==> src/rtl/gshare_recovery_ctrl.sv <==
// Mispredict recovery sequencer for a gshare predictor: queues retired mispredicts,
// replays each as a one-cycle rollback pulse, and arbitrates fetch lookups around it.
module gshare_recovery_ctrl #(
  parameter int BH_SIZE = 8,
  parameter int QDEPTH  = 4,
  parameter int CNT_W   = 16
) (
  input  logic               clock,
  input  logic               reset,
  input  logic               fetch_req,
  input  logic [31:0]        fetch_pc,
  input  logic               rt_valid,
  input  logic               rt_mispredict,
  input  logic [31:0]        rt_pc_in,
  input  logic [BH_SIZE-1:0] rt_gh,
  output logic               fetch_grant,
  output logic               gs_enable,
  output logic               gs_if_branch,
  output logic [31:0]        gs_pc_in,
  output logic               gs_clear_en,
  output logic               gs_obq_bh_pred_valid,
  output logic [BH_SIZE-1:0] gs_obq_gh_in,
  output logic [31:0]        gs_rt_pc,
  output logic               busy,
  output logic               overflow,
  output logic [CNT_W-1:0]   correct_cnt,
  output logic [CNT_W-1:0]   mispred_cnt
);

  localparam int AW = $clog2(QDEPTH);
  localparam logic [AW:0]      DEPTH   = (AW+1)'(QDEPTH);
  localparam logic [CNT_W-1:0] CNT_MAX = '1;

  typedef enum logic [1:0] {IDLE, RECOVER, SETTLE} state_t;

  state_t             state_q, state_d;
  logic [31:0]        mem_pc [QDEPTH];
  logic [BH_SIZE-1:0] mem_gh [QDEPTH];
  logic [AW-1:0]      wr_ptr_q, rd_ptr_q;
  logic [AW:0]        count_q;
  logic [31:0]        rec_pc_q;
  logic [BH_SIZE-1:0] rec_gh_q;
  logic               overflow_q;
  logic [CNT_W-1:0]   correct_q, mispred_q;

  logic push_req, empty, full, pop, push, drop;

  assign push_req = rt_valid & rt_mispredict;
  assign empty    = (count_q == '0);
  assign full     = (count_q == DEPTH);
  assign pop      = (state_q == IDLE) && !empty;
  // A pop in the same cycle frees the slot, so a push into a full queue still lands.
  assign push     = push_req && (!full || pop);
  assign drop     = push_req && full && !pop;

  // NOTE: sequential state uses non-blocking assignments so every register samples
  // pre-edge values, independent of statement order.
  always_ff @(posedge clock) begin
    if (reset) begin
      state_q    <= IDLE;
      wr_ptr_q   <= '0;
      rd_ptr_q   <= '0;
      count_q    <= '0;
      rec_pc_q   <= '0;
      rec_gh_q   <= '0;
      overflow_q <= 1'b0;
      correct_q  <= '0;
      mispred_q  <= '0;
    end else begin
      state_q <= state_d;
      if (push) wr_ptr_q <= wr_ptr_q + 1'b1;
      if (pop) begin
        rd_ptr_q <= rd_ptr_q + 1'b1;
        rec_pc_q <= mem_pc[rd_ptr_q];
        rec_gh_q <= mem_gh[rd_ptr_q];
      end
      case ({push, pop})
        2'b10:   count_q <= count_q + 1'b1;
        2'b01:   count_q <= count_q - 1'b1;
        default: count_q <= count_q;
      endcase
      if (drop) overflow_q <= 1'b1;
      if (rt_valid && !rt_mispredict && correct_q != CNT_MAX) correct_q <= correct_q + 1'b1;
      if (push_req && mispred_q != CNT_MAX) mispred_q <= mispred_q + 1'b1;
    end
  end

  // NOTE: queue storage has no reset; occupancy and pointers alone define which
  // entries are valid, so clearing the array would only add reset fan-out.
  always_ff @(posedge clock) begin
    if (push && !reset) begin
      mem_pc[wr_ptr_q] <= rt_pc_in;
      mem_gh[wr_ptr_q] <= rt_gh;
    end
  end

  // NOTE: every output and next-state variable gets a default first so no path
  // through the case leaves one unassigned and infers a latch.
  always_comb begin
    state_d              = state_q;
    fetch_grant          = 1'b0;
    gs_enable            = 1'b0;
    gs_if_branch         = 1'b0;
    gs_pc_in             = '0;
    gs_clear_en          = 1'b0;
    gs_obq_bh_pred_valid = 1'b0;
    gs_obq_gh_in         = '0;
    gs_rt_pc             = '0;
    case (state_q)
      IDLE: begin
        fetch_grant  = fetch_req;
        gs_enable    = fetch_req;
        gs_if_branch = fetch_req;
        gs_pc_in     = fetch_req ? fetch_pc : '0;
        if (pop) state_d = RECOVER;
      end
      RECOVER: begin
        gs_clear_en          = 1'b1;
        gs_obq_bh_pred_valid = 1'b1;
        gs_obq_gh_in         = rec_gh_q;
        gs_rt_pc             = rec_pc_q;
        state_d              = SETTLE;
      end
      SETTLE:  state_d = IDLE;
      default: state_d = IDLE;
    endcase
    // While reset is held, only the idle-state fetch grant stays live.
    if (reset) begin
      gs_enable            = 1'b0;
      gs_if_branch         = 1'b0;
      gs_pc_in             = '0;
      gs_clear_en          = 1'b0;
      gs_obq_bh_pred_valid = 1'b0;
      gs_obq_gh_in         = '0;
      gs_rt_pc             = '0;
    end
  end

  assign busy        = !reset && (!empty || state_q != IDLE);
  assign overflow    = !reset && overflow_q;
  assign correct_cnt = reset ? '0 : correct_q;
  assign mispred_cnt = reset ? '0 : mispred_q;

endmodule

==> config.mk <==
export PLATFORM = ihp-sg13g2
export DESIGN_NAME = gshare_recovery_ctrl
export DESIGN_NICKNAME = d
export VERILOG_FILES = /design/src/rtl/gshare_recovery_ctrl.sv
export SDC_FILE = /design/constraint.sdc
export NUM_CORES = 1
export LEC_CHECK = 0
export ABC_CLOCK_PERIOD_IN_PS = 2230
export BUFFER_PORTS_ARGS = -buffer_cell sg13g2_buf_1
export CAP_MARGIN = 0
export CORE_ASPECT_RATIO = 1.25
export CORE_MARGIN = 30
export CORE_UTILIZATION = 55
export DETAILED_ROUTE_END_ITERATION = 6
export GPL_ROUTABILITY_DRIVEN = 0
export HOLD_SLACK_MARGIN = 0.05
export PLACE_DENSITY = 0.79
export REMOVE_ABC_BUFFERS = 1
export SYNTH_ARGS = -nofsm -noshare
export SYNTH_HDL_FRONTEND = slang
export SYNTH_SLANG_ARGS = --single-unit
==> constraint.sdc <==
create_clock -name clock -period 2.23 [get_ports clock]
set_input_delay 0.446 -clock clock [delete_from_list [all_inputs] [get_ports clock]]
set_output_delay 0.446 -clock clock [all_outputs]
set_load 0.03 [all_outputs]
# Word-level counts from Yosys, hierarchy flattened
# Memories as Yosys holds them, arrays and structs flattened. A register that Yosys moved wholly into a read port is not among the register bits.
# Index checks and enable logic that the tools add are counted.
[totals] input_bits=77 memories=2 ff_bits=42 output_inout_bits=111 ramBits=160
[mem_list] memory="mem_pc" words=4 word_bits=32 read_ports=1 rd_clocked_by_memory_dff=1 write_ports=1 line="37" rtl="logic [31:0] mem_pc [QDEPTH];"
[mem_list] memory="mem_gh" words=4 word_bits=8 read_ports=1 rd_clocked_by_memory_dff=1 write_ports=1 line="38" rtl="logic [BH_SIZE-1:0] mem_gh [QDEPTH];"
[classes] n_bitwise=1 reduce_logical=21 addsub=6 eq_ne=7 muxes=18
[op_table] cell="$mux W32" count=5
[op_table] cell="$add A16 B1 Y16 const B" count=2
[op_table] cell="$mux W16" count=2
[op_table] cell="$ne A16 B16 Y1 const B" count=2
[op_table] cell="$mux W8" count=2
[op_table] cell="$logic_and A1 B1 Y1" count=10
[op_table] cell="$mux W1" count=6
[op_table] cell="$pmux W3 S2" count=1
[op_table] cell="$logic_not A1 Y1" count=5
[op_table] cell="$add A2 B1 Y2 const B" count=2
[op_table] cell="$eq A2 B1 Y1 const B" count=2
[op_table] cell="$pmux W2 S2" count=1
[op_table] cell="$reduce_bool A2 Y1" count=2
[op_table] cell="$add A3 B1 Y3 const B" count=1
[op_table] cell="$eq A3 B3 Y1 const B" count=1
[op_table] cell="$logic_not A3 Y1" count=1
[op_table] cell="$sub A3 B1 Y3 const B" count=1
[op_table] cell="$eq A2 B2 Y1 const B" count=1
[op_table] cell="$logic_not A2 Y1" count=1
[op_table] cell="$logic_or A1 B1 Y1" count=2
[op_table] cell="$mux W2" count=1
[op_table] cell="$ne A2 B2 Y1 const B" count=1
[op_table] cell="$and A1 B1 Y1" count=1

# Depth between registers and ports, before layout
# Gate-level depths: netlist of run 1.
[depth] ltp_word=8 mapped_depth=7 mapped_depth_nobuf=4

# Worst setup path before layout of run 1
# Ideal clock, no wire load.
[synth_path] path_type="input-to-output" from="input fetch_req" to="output gs_pc_in[22]" cell_stages=5 required_time_ns=1.784 t_arrival_ns=1.262 n_path_buf=2 slack_ns=0.522 cell_sequence="and2_1 and2_1 buf_1 buf_1 and2_1"
[synth_between] elab_chain_len=3
[synth_lines] item="start, declared" line="10" rtl="input logic fetch_req,"
[synth_lines] item="$mux W32" line="114" rtl="gs_pc_in = fetch_req ? fetch_pc : '0;"
[synth_lines] item="$mux W32" line="109" rtl="case (state_q)"
[synth_lines] item="$mux W32" line="128" rtl="if (reset) begin"
[synth_lines] item="end, declared" line="19" rtl="output logic [31:0] gs_pc_in,"
# No other way between the ends.

# Final worst setup path of run 1
[layout_path] from="input reset" to="output mispred_cnt[11]"
[layout_between] elab_chain_len=1
[layout_lines] item="start, declared" line="9" rtl="input logic reset,"
[layout_lines] item="$mux W16" line="142" rtl="assign mispred_cnt = reset ? '0 : mispred_q;"
[layout_lines] item="end, declared" line="27" rtl="output logic [CNT_W-1:0] mispred_cnt"
# No other way between the ends.

==> results.py, run 1 <==
metrics = {
    "worst_setup_path": {
        "crit_chain": "buf_1, buf_1, buf_1, buf_1, buf_1, nor2_1, buf_1",
        "critPathCapture": "mispred_cnt[11]",
        "critical_path_depth": 7,
        "r2r_start": "state_q[1]",
        "reg2reg_depth": 7,
        "r2r_end": "mem_pc[2][5]",
        "crit_arrival_ps": 1470,
        "worstSetupStartpoint": "reset",
        "cp-end-kind": "output pin",
        "crit_buf_inv": 6,
        "crit_path_max_incr_delay_ps": 190,
        "cp.required_ps": 1780,
        "slowest_stage": "buf_1",
        "critPathTopFamily": "buffers and inverters",
        "worstPathMaxFanout": 8,
        "crit_top_cell": "buf_1",
        "worst-r2r-setup-slack_ps": 600,
        "worstSetupPathType": "primary input to output pin",
        "worstSetupStartpointType": "primary input",
    },
    "timing": {
        "fin_crit_sh_pct": 85.75,
        "rsz0062_at_grt": "no",
        "final.min_clock_period_ps": 1912,
        "worst_pin_slew_ps": 464.9,
        "drv_fanout": 0,
        "hold_viol_final": 0,
        "relSlewSlack_pct": 81.46,
        "fmax_mhz": 522.9,
        "setup_violations": 0,
        "drv_slew": 0,
        "final.setup_skew_ps": 7.599,
        "setup_ws_ps": 317.8,
    },
    "global_route": {
        "antenna_found_initial": 0,
        "grt_pass1_vias": 8628,
        "grtUsagemetal4_pct": 0,
        "grt_first_pass_wirelength_mm": 62.63,
        "grt_usage_pct": 8.274,
        "grtUsagemetal2_pct": 20.41,
        "use_metal3_pct": 13.39,
        "grt_max_degree": 9,
        "grt_overflow_total": 0,
        "busiest_layer": "Metal2",
    },
    "floorplan": {
        "initial_core_util_pct": 55.94,
        "pin_count": 188,
        "tap_cells": 0,
        "chipWidth_um": 235.0,
        "dieArea_sq_um": 65520,
        "num_rows": 57,
        "die_h_um": 278.8,
        "core_area_sq_um": 37650,
    },
    "finish": {
        "post-route-cell-area_sq_um": 25790,
        "drive_above_1_share_pct": 4.155,
        "insertedDiodeCount": 0,
        "fin_nets": 1521,
        "stdcell_count": 1444,
        "syn_to_final_growth_pct": 22.44,
    },
    "clock_tree": {
        "cts_tree": "done",
        "clock_sinks": 242,
        "cts_max_path_buffers": 3,
        "clockRootBuffer": "buf_8",
        "cts_setup_buffers": 0,
        "numCtsBuffers": 40,
        "post_cts_resized": 0,
        "clk_latency_ps": 290,
        "cts_htree_levels": 3,
        "clk_pin_slew_ps": 20,
        "postCtsHoldBufs": 0,
    },
    "logic_synthesis": {
        "synth_top_area_share_pct": 56.29,
        "yosysSeqAreaShare_pct": 56.29,
        "synth-warning-count": 1,
        "synth_top_area_cell": "dfrbpq_1",
        "netlist_area_sq_um": 21060,
        "yosysMostFrequentCell": "dfrbpq_1",
        "yosys_register_bits": 242,
        "ys_types": 35,
        "postSynthAreaPerCell_sq_um": 22.01,
        "yosys-top-cells-count": "242 x dfrbpq_1, 168 x mux2_1, 90 x nand2_1",
        "ys.flop_type": "dfrbpq_1",
        "netlist_top_cells_area": "dfrbpq_1 56%, mux2_1 14%, mux4_1 7.2%",
        "synthCells": 957,
    },
    "drt": {
        "routed_via_density": 5.548,
        "drt.antenna.violating_nets": 0,
        "route.detailed.wl_per_inst_um": 28.54,
        "drt_iter0_drc": 390,
        "dr.pass1.iters": 4,
        "wirelength_mm": 41.21,
        "vias": 8011,
        "drc_errors": 0,
    },
    "placed_design": {
        "dp_slack_ps": 310.4,
        "dp_hpwl_mm": 32.62,
        "place_area_sq_um": 24080,
        "dp.cells": 1402,
        "port_buffers": 187,
    },
    "pwr": {
        "p_leak_uw": 0.9001,
        "powerDensity_nw_per_um2": 434.5,
        "ir_worst_vdd_uv": 5050,
        "total_power_uw": 11210,
    },
    "outcome": {
        "status": "complete, no violations",
    },
    "run": {
        "drv_cap": 0,
    },
    "hold_path": {
        "hold_path_class": "flop to flop",
    },
}
-- cell type report --
cell class / instances / area (sq um)
fill: 1715 / 11860
sequential: 242 / 11860
multi-input combinational: 620 / 8299
timing repair buffer: 282 / 2077
tie: 242 / 1756
clock buffer: 42 / 1709
inverter: 16 / 88.91
-- state kept, by name, indices dropped and copies added, names as in the netlist --
signal      cells
correct_q      16
overflow_q      1
mem_gh         32
mem_pc        128
state_q         2
count_q         3
rec_pc_q       32
mispred_q      16
rec_gh_q        8
rd_ptr_q        2
wr_ptr_q        2
-- through the flow --
stage	TNS (ps)	hold slack [ps]	util [%]
2_1_floorplan	-46510	258.4	-
3_3_place_gp	0	270.7	63.96
3_5_place_dp	0	278.6	63.96
4_1_cts	0	285.6	68.50
5_1_grt	0	304.5	68.50
6_report	0	279.2	68.50
-- tightest hold or removal path: stages (launching register included) --
cell	delay, ps
dfrbpq_1	170
a21oi_1	40
nor2_1	30
-- worst min-delay path by stage --
| stage | slack (ps) | start | cells past startpoint | endpoint |
|---|---|---|---|---|
| floorplan | 260 | overflow_q | 2 | overflow_q |
| global placement | 270 | overflow_q | 2 | overflow_q |
| detailed placement | 280 | overflow_q | 2 | overflow_q |
| CTS | 290 | overflow_q | 2 | overflow_q |
| global route | 300 | overflow_q | 2 | overflow_q |
| finish | 280 | overflow_q | 2 | overflow_q |
-- layer usage --
layer	share of wire [%]	up-vias	routed length [um]
Metal4	0.92	0	380
Metal1	-	4315	-
Metal2	53	3601	21870
Metal5	0	-	0
Metal3	46	95	18960
-- cell families after synthesis --
logic type	count (synthesis)	synth area share (%)
other cells	1	0.03446
xor+xnor	5	0.3446
compound gates	79	3.489
flops	242	56.29
mux	208	21.71
buf+inv	94	4.265
simple gates	328	13.86
-- layout by cell type, fill, tap and decap left out, types with 3 or more instances in the layout --
master      n
or4_1       3
and3_1      3
nor4_1      3
or3_1       4
tiehi     242
nand4_1    12
nand2_1    90
and4_1      3
buf_16     33
nand3_1    17
buf_1     274
dfrbpq_1  242
buf_2       5
mux2_1    168
mux4_1     40
buf_4       3
nor4_2      6
buf_8       9
nor2b_1    31
nor2_1     37
inv_1      15
nor3_1     30
o21ai_1    12
xnor2_1     4
and2_1     81
a21oi_1    63
-- report_power, final --
part | total (uW) | switching [uW] | internal (uW)
sequential | 6690 | 174 | 6520
clock | 3690 | 1250 | 2440
combinational | 820 | 346 | 474
total | 11200 | 1770 | 9440
Power figures use the tool's default switching activity.
==> inputs of run 2 (changes only) <==
- ABC_CLOCK_PERIOD_IN_PS: 2230 -> 2500
- clock period: 2.23 -> 2.5 ns (I/O delays scaled with it)
==> results.py, run 2 (synthesized netlist as in run 1, its figures left out) <==
metrics = {
    "pwr": {
        "internal_power_uw": 8417,
        "netSwitchingPower_uw": 1576,
        "total_power_uw": 9993,
        "comb_power_share_pct": 7.3,
        "p_sw_share_pct": 15.77,
        "p_leak_uw": 0.9015,
        "powerDensity_nw_per_um2": 388.2,
        "power_frac_seq_pct": 59.8,
        "pwr-share-clk_pct": 32.9,
        "ir_worst_vdd_uv": 5139,
    },
    "timing": {
        "fin_crit_sh_pct": 82.87,
        "final.setup_skew_ps": 8.682,
        "setup_violations": 0,
        "hold_viol_final": 0,
        "final.min_clock_period_ps": 2072,
        "drv_slew": 0,
        "relSlewSlack_pct": 79.51,
        "rsz0062_at_grt": "no",
        "fmax_mhz": 482.7,
        "drv_fanout": 0,
        "worst_pin_slew_ps": 513.8,
    },
    "worst_setup_path": {
        "crit_top_cell": "buf_1",
        "crit_chain": "buf_1, inv_1, and2_1, buf_1, buf_1, and2_1, buf_1",
        "worstSetupStartpointType": "primary input",
        "critPathCapture": "gs_pc_in[15]",
        "r2r_start": "state_q[1]",
        "crit_path_max_incr_delay_ps": 180,
        "worstSetupPathType": "primary input to output pin",
        "slowest_stage": "and2_1",
        "worstPathMaxFanout": 8,
        "crit_arrival_ps": 1570,
        "r2r_end": "mem_pc[3][11]",
        "worst-r2r-setup-slack_ps": 810,
        "reg2reg_depth": 6,
        "worstSetupStartpoint": "reset",
        "cp-end-kind": "output pin",
        "cp.required_ps": 2000,
    },
    "floorplan": {
        "dieArea_sq_um": 65520,
        "chipWidth_um": 235.0,
        "pin_count": 188,
        "initial_core_util_pct": 55.94,
        "core_area_sq_um": 37650,
        "tap_cells": 0,
        "num_rows": 57,
        "die_h_um": 278.8,
    },
    "placed_design": {
        "dp.cells": 1396,
        "port_buffers": 187,
        "dp_hpwl_mm": 32.76,
    },
    "finish": {
        "mostFrequentLayoutCell": "buf_1",
        "largest_reg_flops": 128,
        "insertedDiodeCount": 0,
        "final_cell_mix": "260 x buf_1, 242 x dfrbpq_1, 242 x tiehi",
        "syn_to_final_growth_pct": 22.23,
        "drive_above_1_share_pct": 4.729,
        "top_register": "mem_pc",
        "reg.largest.list": "mem_pc: 128 flops, mem_gh: 32 flops, rec_pc_q: 32 flops",
        "fin_nets": 1515,
        "stdcell_count": 1438,
    },
    "clock_tree": {
        "cts_tree": "done",
        "cts_max_path_buffers": 3,
        "cts_setup_buffers": 0,
        "clk_pin_slew_ps": 20,
        "cts_htree_levels": 3,
        "clock_sinks": 242,
        "clockRootBuffer": "buf_8",
        "clk_latency_ps": 290,
        "post_cts_resized": 0,
        "numCtsBuffers": 40,
        "postCtsHoldBufs": 0,
    },
    "global_route": {
        "busiest_layer": "Metal2",
        "grt_pass1_vias": 8642,
        "use_metal3_pct": 13.40,
        "grt_first_pass_wirelength_mm": 63.43,
        "grt_overflow_total": 0,
        "grtUsagemetal4_pct": 0.06660,
        "grtUsagemetal2_pct": 20.86,
        "antenna_found_initial": 0,
        "grt_max_degree": 9,
        "grt_usage_pct": 8.389,
    },
    "drt": {
        "wirelength_mm": 41.55,
        "drc_errors": 0,
        "drt.antenna.violating_nets": 0,
        "route.detailed.wl_per_inst_um": 28.90,
        "routed_via_density": 5.550,
        "dr.pass1.iters": 4,
        "drt_iter0_drc": 340,
        "vias": 7981,
    },
    "outcome": {
        "status": "complete, no violations",
    },
    "run": {
        "drv_cap": 0,
    },
    "hold_path": {
        "hold_path_class": "flop to flop",
        "hp-start": "overflow_q",
    },
}
## run 2: cell types whose count changed in the layout (fill, tap and decap cells not counted), sizes merged
| cell | previous run | this run |
|---|---|---|
| buf | 324 | 318 |
## run 2: layer usage
layer | up-vias | wire (um)
Metal4 | 0 | 599
Metal3 | 71 | 18920
Metal1 | 4310 | -
Metal2 | 3600 | 22030
Metal5 | - | 0
## run 2: final cells by class
| type | instances | area, sq um |
|---|---|---|
| Inverter | 16 | 88.91 |
| Timing Repair Buffer | 276 | 2032 |
| Multi-Input combinational cell | 620 | 8299 |
| Fill cell | 1723 | 11900 |
| Tie cell | 242 | 1756 |
| Sequential cell | 242 | 11860 |
| Clock buffer | 42 | 1709 |
## run 2: power groups by stage
stage	Clock, uW	Combinational (uW)	Sequential [uW]
detailed placement	0	721	6010
global placement	0	705	6000
global route	3450	801	6000
floorplan	0	557	5970
finish	3290	734	5970
CTS	3310	732	5980
## run 2: stage by stage
stage               utilization, %  setup WS (ps)  hold slack, ps  TNS [ps]  instance area, sq um
finish                       68.38          428.3           279.6         0                 25740
global route                 68.38          292.4           306.2         0                 25740
CTS                          68.38          393.4           285.7         0                 25740
detailed placement           63.84          402.6           278.8         0                 24030
global placement             63.84          482.2           270.5         0                 24030
floorplan                        -         -393.4           258.4    -15730                 22000
## run 2: worst min path at each step
stage / endpoint / cells after the start
after detailed placement: overflow_q / 2
after global routing: overflow_q / 2
final: overflow_q / 2
after floorplan: overflow_q / 2
after CTS: overflow_q / 2
after global placement: overflow_q / 2
## run 2: critical path: cells and delay by family
kind	cells	cell delay, ps
and+or+nand+nor	2	300
buffers and inverters	5	770
==> inputs of run 3 (changes only) <==
- ABC_AREA: unset -> 1
- ABC_CLOCK_PERIOD_IN_PS: 2500 -> 2100
- PLACE_DENSITY: 0.79 -> 0.78
- clock period: 2.5 -> 2.1 ns (I/O delays scaled with it)
==> results.py, run 3 <==
metrics = {
    "logic_synthesis": {
        "synthCells": 1339,
        "yosysSeqAreaShare_pct": 55.18,
        "synth_top_area_share_pct": 55.18,
        "synth_top_area_cell": "dfrbpq_1",
        "yosys-top-cells-count": "242 x dfrbpq_1, 210 x o21ai_1, 208 x nand2_1",
        "yosysMostFrequentCell": "dfrbpq_1",
        "synth-warning-count": 1,
        "yosys_register_bits": 242,
        "ys_types": 31,
        "ys.flop_type": "dfrbpq_1",
        "postSynthAreaPerCell_sq_um": 16.05,
        "netlist_area_sq_um": 21490,
        "netlist_top_cells_area": "dfrbpq_1 55%, o21ai_1 8.9%, nand2_1 7.0%",
    },
    "finish": {
        "reg.largest.list": "mem_pc: 128 flops, mem_gh: 32 flops, rec_pc_q: 32 flops",
        "multi_input_area_sq_um": 8150,
        "mostFrequentLayoutCell": "buf_1",
        "top_register": "mem_pc",
        "syn_to_final_growth_pct": 23.70,
        "insertedDiodeCount": 0,
        "final_core_util_pct": 68.82,
        "fillers": 1878,
        "final_cell_mix": "327 x buf_1, 242 x dfrbpq_1, 242 x tiehi",
        "drive_above_1_share_pct": 4.472,
        "largest_reg_flops": 128,
        "seqCellArea_sq_um": 11860,
        "fin_nets": 1933,
    },
    "worst_setup_path": {
        "cp.required_ps": 2280,
        "crit_chain": "nand2_2, nor3_2, nand4_1, nor3_2, nand4_1, nor3_2, nand3_1, nand2_2, inv_8, buf_1, nor2_2, nor2_2",
        "cp-end-kind": "flop",
        "critPathTopFamily": "simple AND/OR/NAND/NOR gates",
        "reg2reg_depth": 12,
        "worstPathMaxFanout": 6,
        "crit_arrival_ps": 2160,
        "crit_path_max_incr_delay_ps": 240,
        "critical_path_depth": 12,
        "worstSetupPathType": "flop to flop",
        "slowest_stage": "dfrbpq_1",
        "crit_buf_inv": 2,
        "crit_top_cell": "nor3_2",
        "worstSetupStartpointType": "flop",
    },
    "global_route": {
        "grt_overflow_total": 0,
        "grt_max_degree": 9,
        "grt_pass1_vias": 10020,
        "grt_first_pass_wirelength_mm": 65.51,
        "grt_usage_pct": 8.233,
        "grtUsagemetal2_pct": 20.23,
        "use_metal3_pct": 13.15,
        "grtUsagemetal4_pct": 0.1924,
        "busiest_layer": "Metal2",
        "antenna_found_initial": 0,
    },
    "drt": {
        "routed_via_density": 5.343,
        "drt_iter0_drc": 430,
        "dr.pass1.iters": 4,
        "wirelength_mm": 42.35,
        "route.detailed.wl_per_inst_um": 22.82,
        "drt.antenna.violating_nets": 0,
        "vias": 9917,
        "drc_errors": 0,
    },
    "placed_design": {
        "dp_hpwl_mm": 33.42,
        "port_buffers": 187,
        "dp_slack_ps": 105.8,
    },
    "pwr": {
        "power_frac_seq_pct": 53.9,
        "ir_worst_vdd_uv": 37650,
        "powerDensity_nw_per_um2": 546.5,
        "comb_power_share_pct": 19.1,
        "internal_power_uw": 11190,
        "pwr-share-clk_pct": 27.0,
        "p_sw_share_pct": 22.94,
        "total_power_uw": 14520,
        "p_leak_uw": 0.8953,
        "netSwitchingPower_uw": 3331,
    },
    "clock_tree": {
        "clk_latency_ps": 290,
        "cts_max_path_buffers": 3,
        "cts_tree": "done",
        "post_cts_resized": 0,
        "cts_htree_levels": 3,
        "numCtsBuffers": 40,
        "clk_pin_slew_ps": 30,
        "clock_sinks": 242,
        "clockRootBuffer": "buf_8",
    },
    "floorplan": {
        "num_rows": 58,
        "pin_count": 188,
        "initial_core_util_pct": 55.63,
        "die_h_um": 281.0,
        "dieArea_sq_um": 66530,
        "chipWidth_um": 236.8,
        "core_area_sq_um": 38620,
        "tap_cells": 0,
    },
    "hold_path": {
        "hold_path_class": "flop to flop",
        "whs_path_depth": 2,
    },
    "timing": {
        "final.setup.tns_ps": 0,
        "fin_crit_sh_pct": 94.16,
        "setup_violations": 0,
        "drv_slew": 0,
        "rsz0062_at_grt": "no",
        "hold_viol_final": 0,
        "drv_fanout": 0,
        "relSlewSlack_pct": 86.13,
        "fmax_mhz": 505.7,
        "fin_hold_ws_ps": 283.4,
        "worst_pin_slew_ps": 347.8,
        "final.min_clock_period_ps": 1977,
        "final.setup_skew_ps": 5.128,
        "setup_ws_ps": 122.6,
    },
    "outcome": {
        "status": "complete, no violations",
    },
    "run": {
        "drv_cap": 0,
    },
}
-- run 3: cell count changes in the layout (fill, tap and decap cells not counted), moves of 35 or more --
cell      delta
and2_1      -80
inv_1      +101
buf_1       +67
mux4_1      -40
mux2_1     -129
nand2b_1    +41
o21ai_1    +198
nor2b_1     +59
a21oi_1     +35
a22oi_1     +39
nand2_1    +118
-- run 3: metal layers --
metal / up-vias / part of all wire [%] / routed length [um]
Metal2: 4360 / 52 / 22180
Metal4: 2 / 3.0 / 1268
Metal1: 5360 / - / -
Metal5: - / 0.0047 / 2
Metal3: 195 / 45 / 18900
-- run 3: worst paths after layout --
check	start	endpoint	slack, ps
max reg2reg	mispred_q[0]	mispred_q[5]	120
min reg2reg	mem_pc[3][13]	mem_pc[3][13]	280
max	mispred_q[0]	mispred_q[5]	120
min	mem_pc[3][13]	mem_pc[3][13]	280
-- run 3: final cells by class --
class	count	area share, %
tie	242	6.608
timing repair buffer	332	9.121
multi-input combinational	877	30.67
clock buffer	42	6.431
sequential	242	44.61
inverter	121	2.567
-- run 3: power groups by stage --
stage          clock, uW  combinational, uW  sequential [uW]
3_3_place_gp           0               2680             7860
4_1_cts             3960               2770             7840
5_1_grt             4120               3110             7900
6_report            3920               2770             7830
3_5_place_dp           0               2750             7880
2_1_floorplan          0               2030             8030
-- run 3: timing repair --
action	CTS	global route
setup endpoints to repair	0	5
setup buffers	0	4
hold buffers	0	0
hold endpoints to repair	0	0
-- run 3: metrics by stage --
step,std cells,cell area [sq um]
after global placement,1810,24840
after global routing,1856,26580
after detailed placement,1810,24840
after floorplan,1482,22440
final,1856,26580
after CTS,1852,26550
-- run 3: worst min-delay path: stages (launching register included) --
cell      delay [ps]
dfrbpq_1         170
nand2_1           40
o21ai_1           40
-- run 3: cell families after synthesis --
group,synth area share (%)
and+or+nand+nor,17.98
AOI/OAI and AO/OA,15.30
DFF,55.18
buffers and inverters,6.857
muxes,3.294
xor gates and xnor gates,1.351
other,0.03378
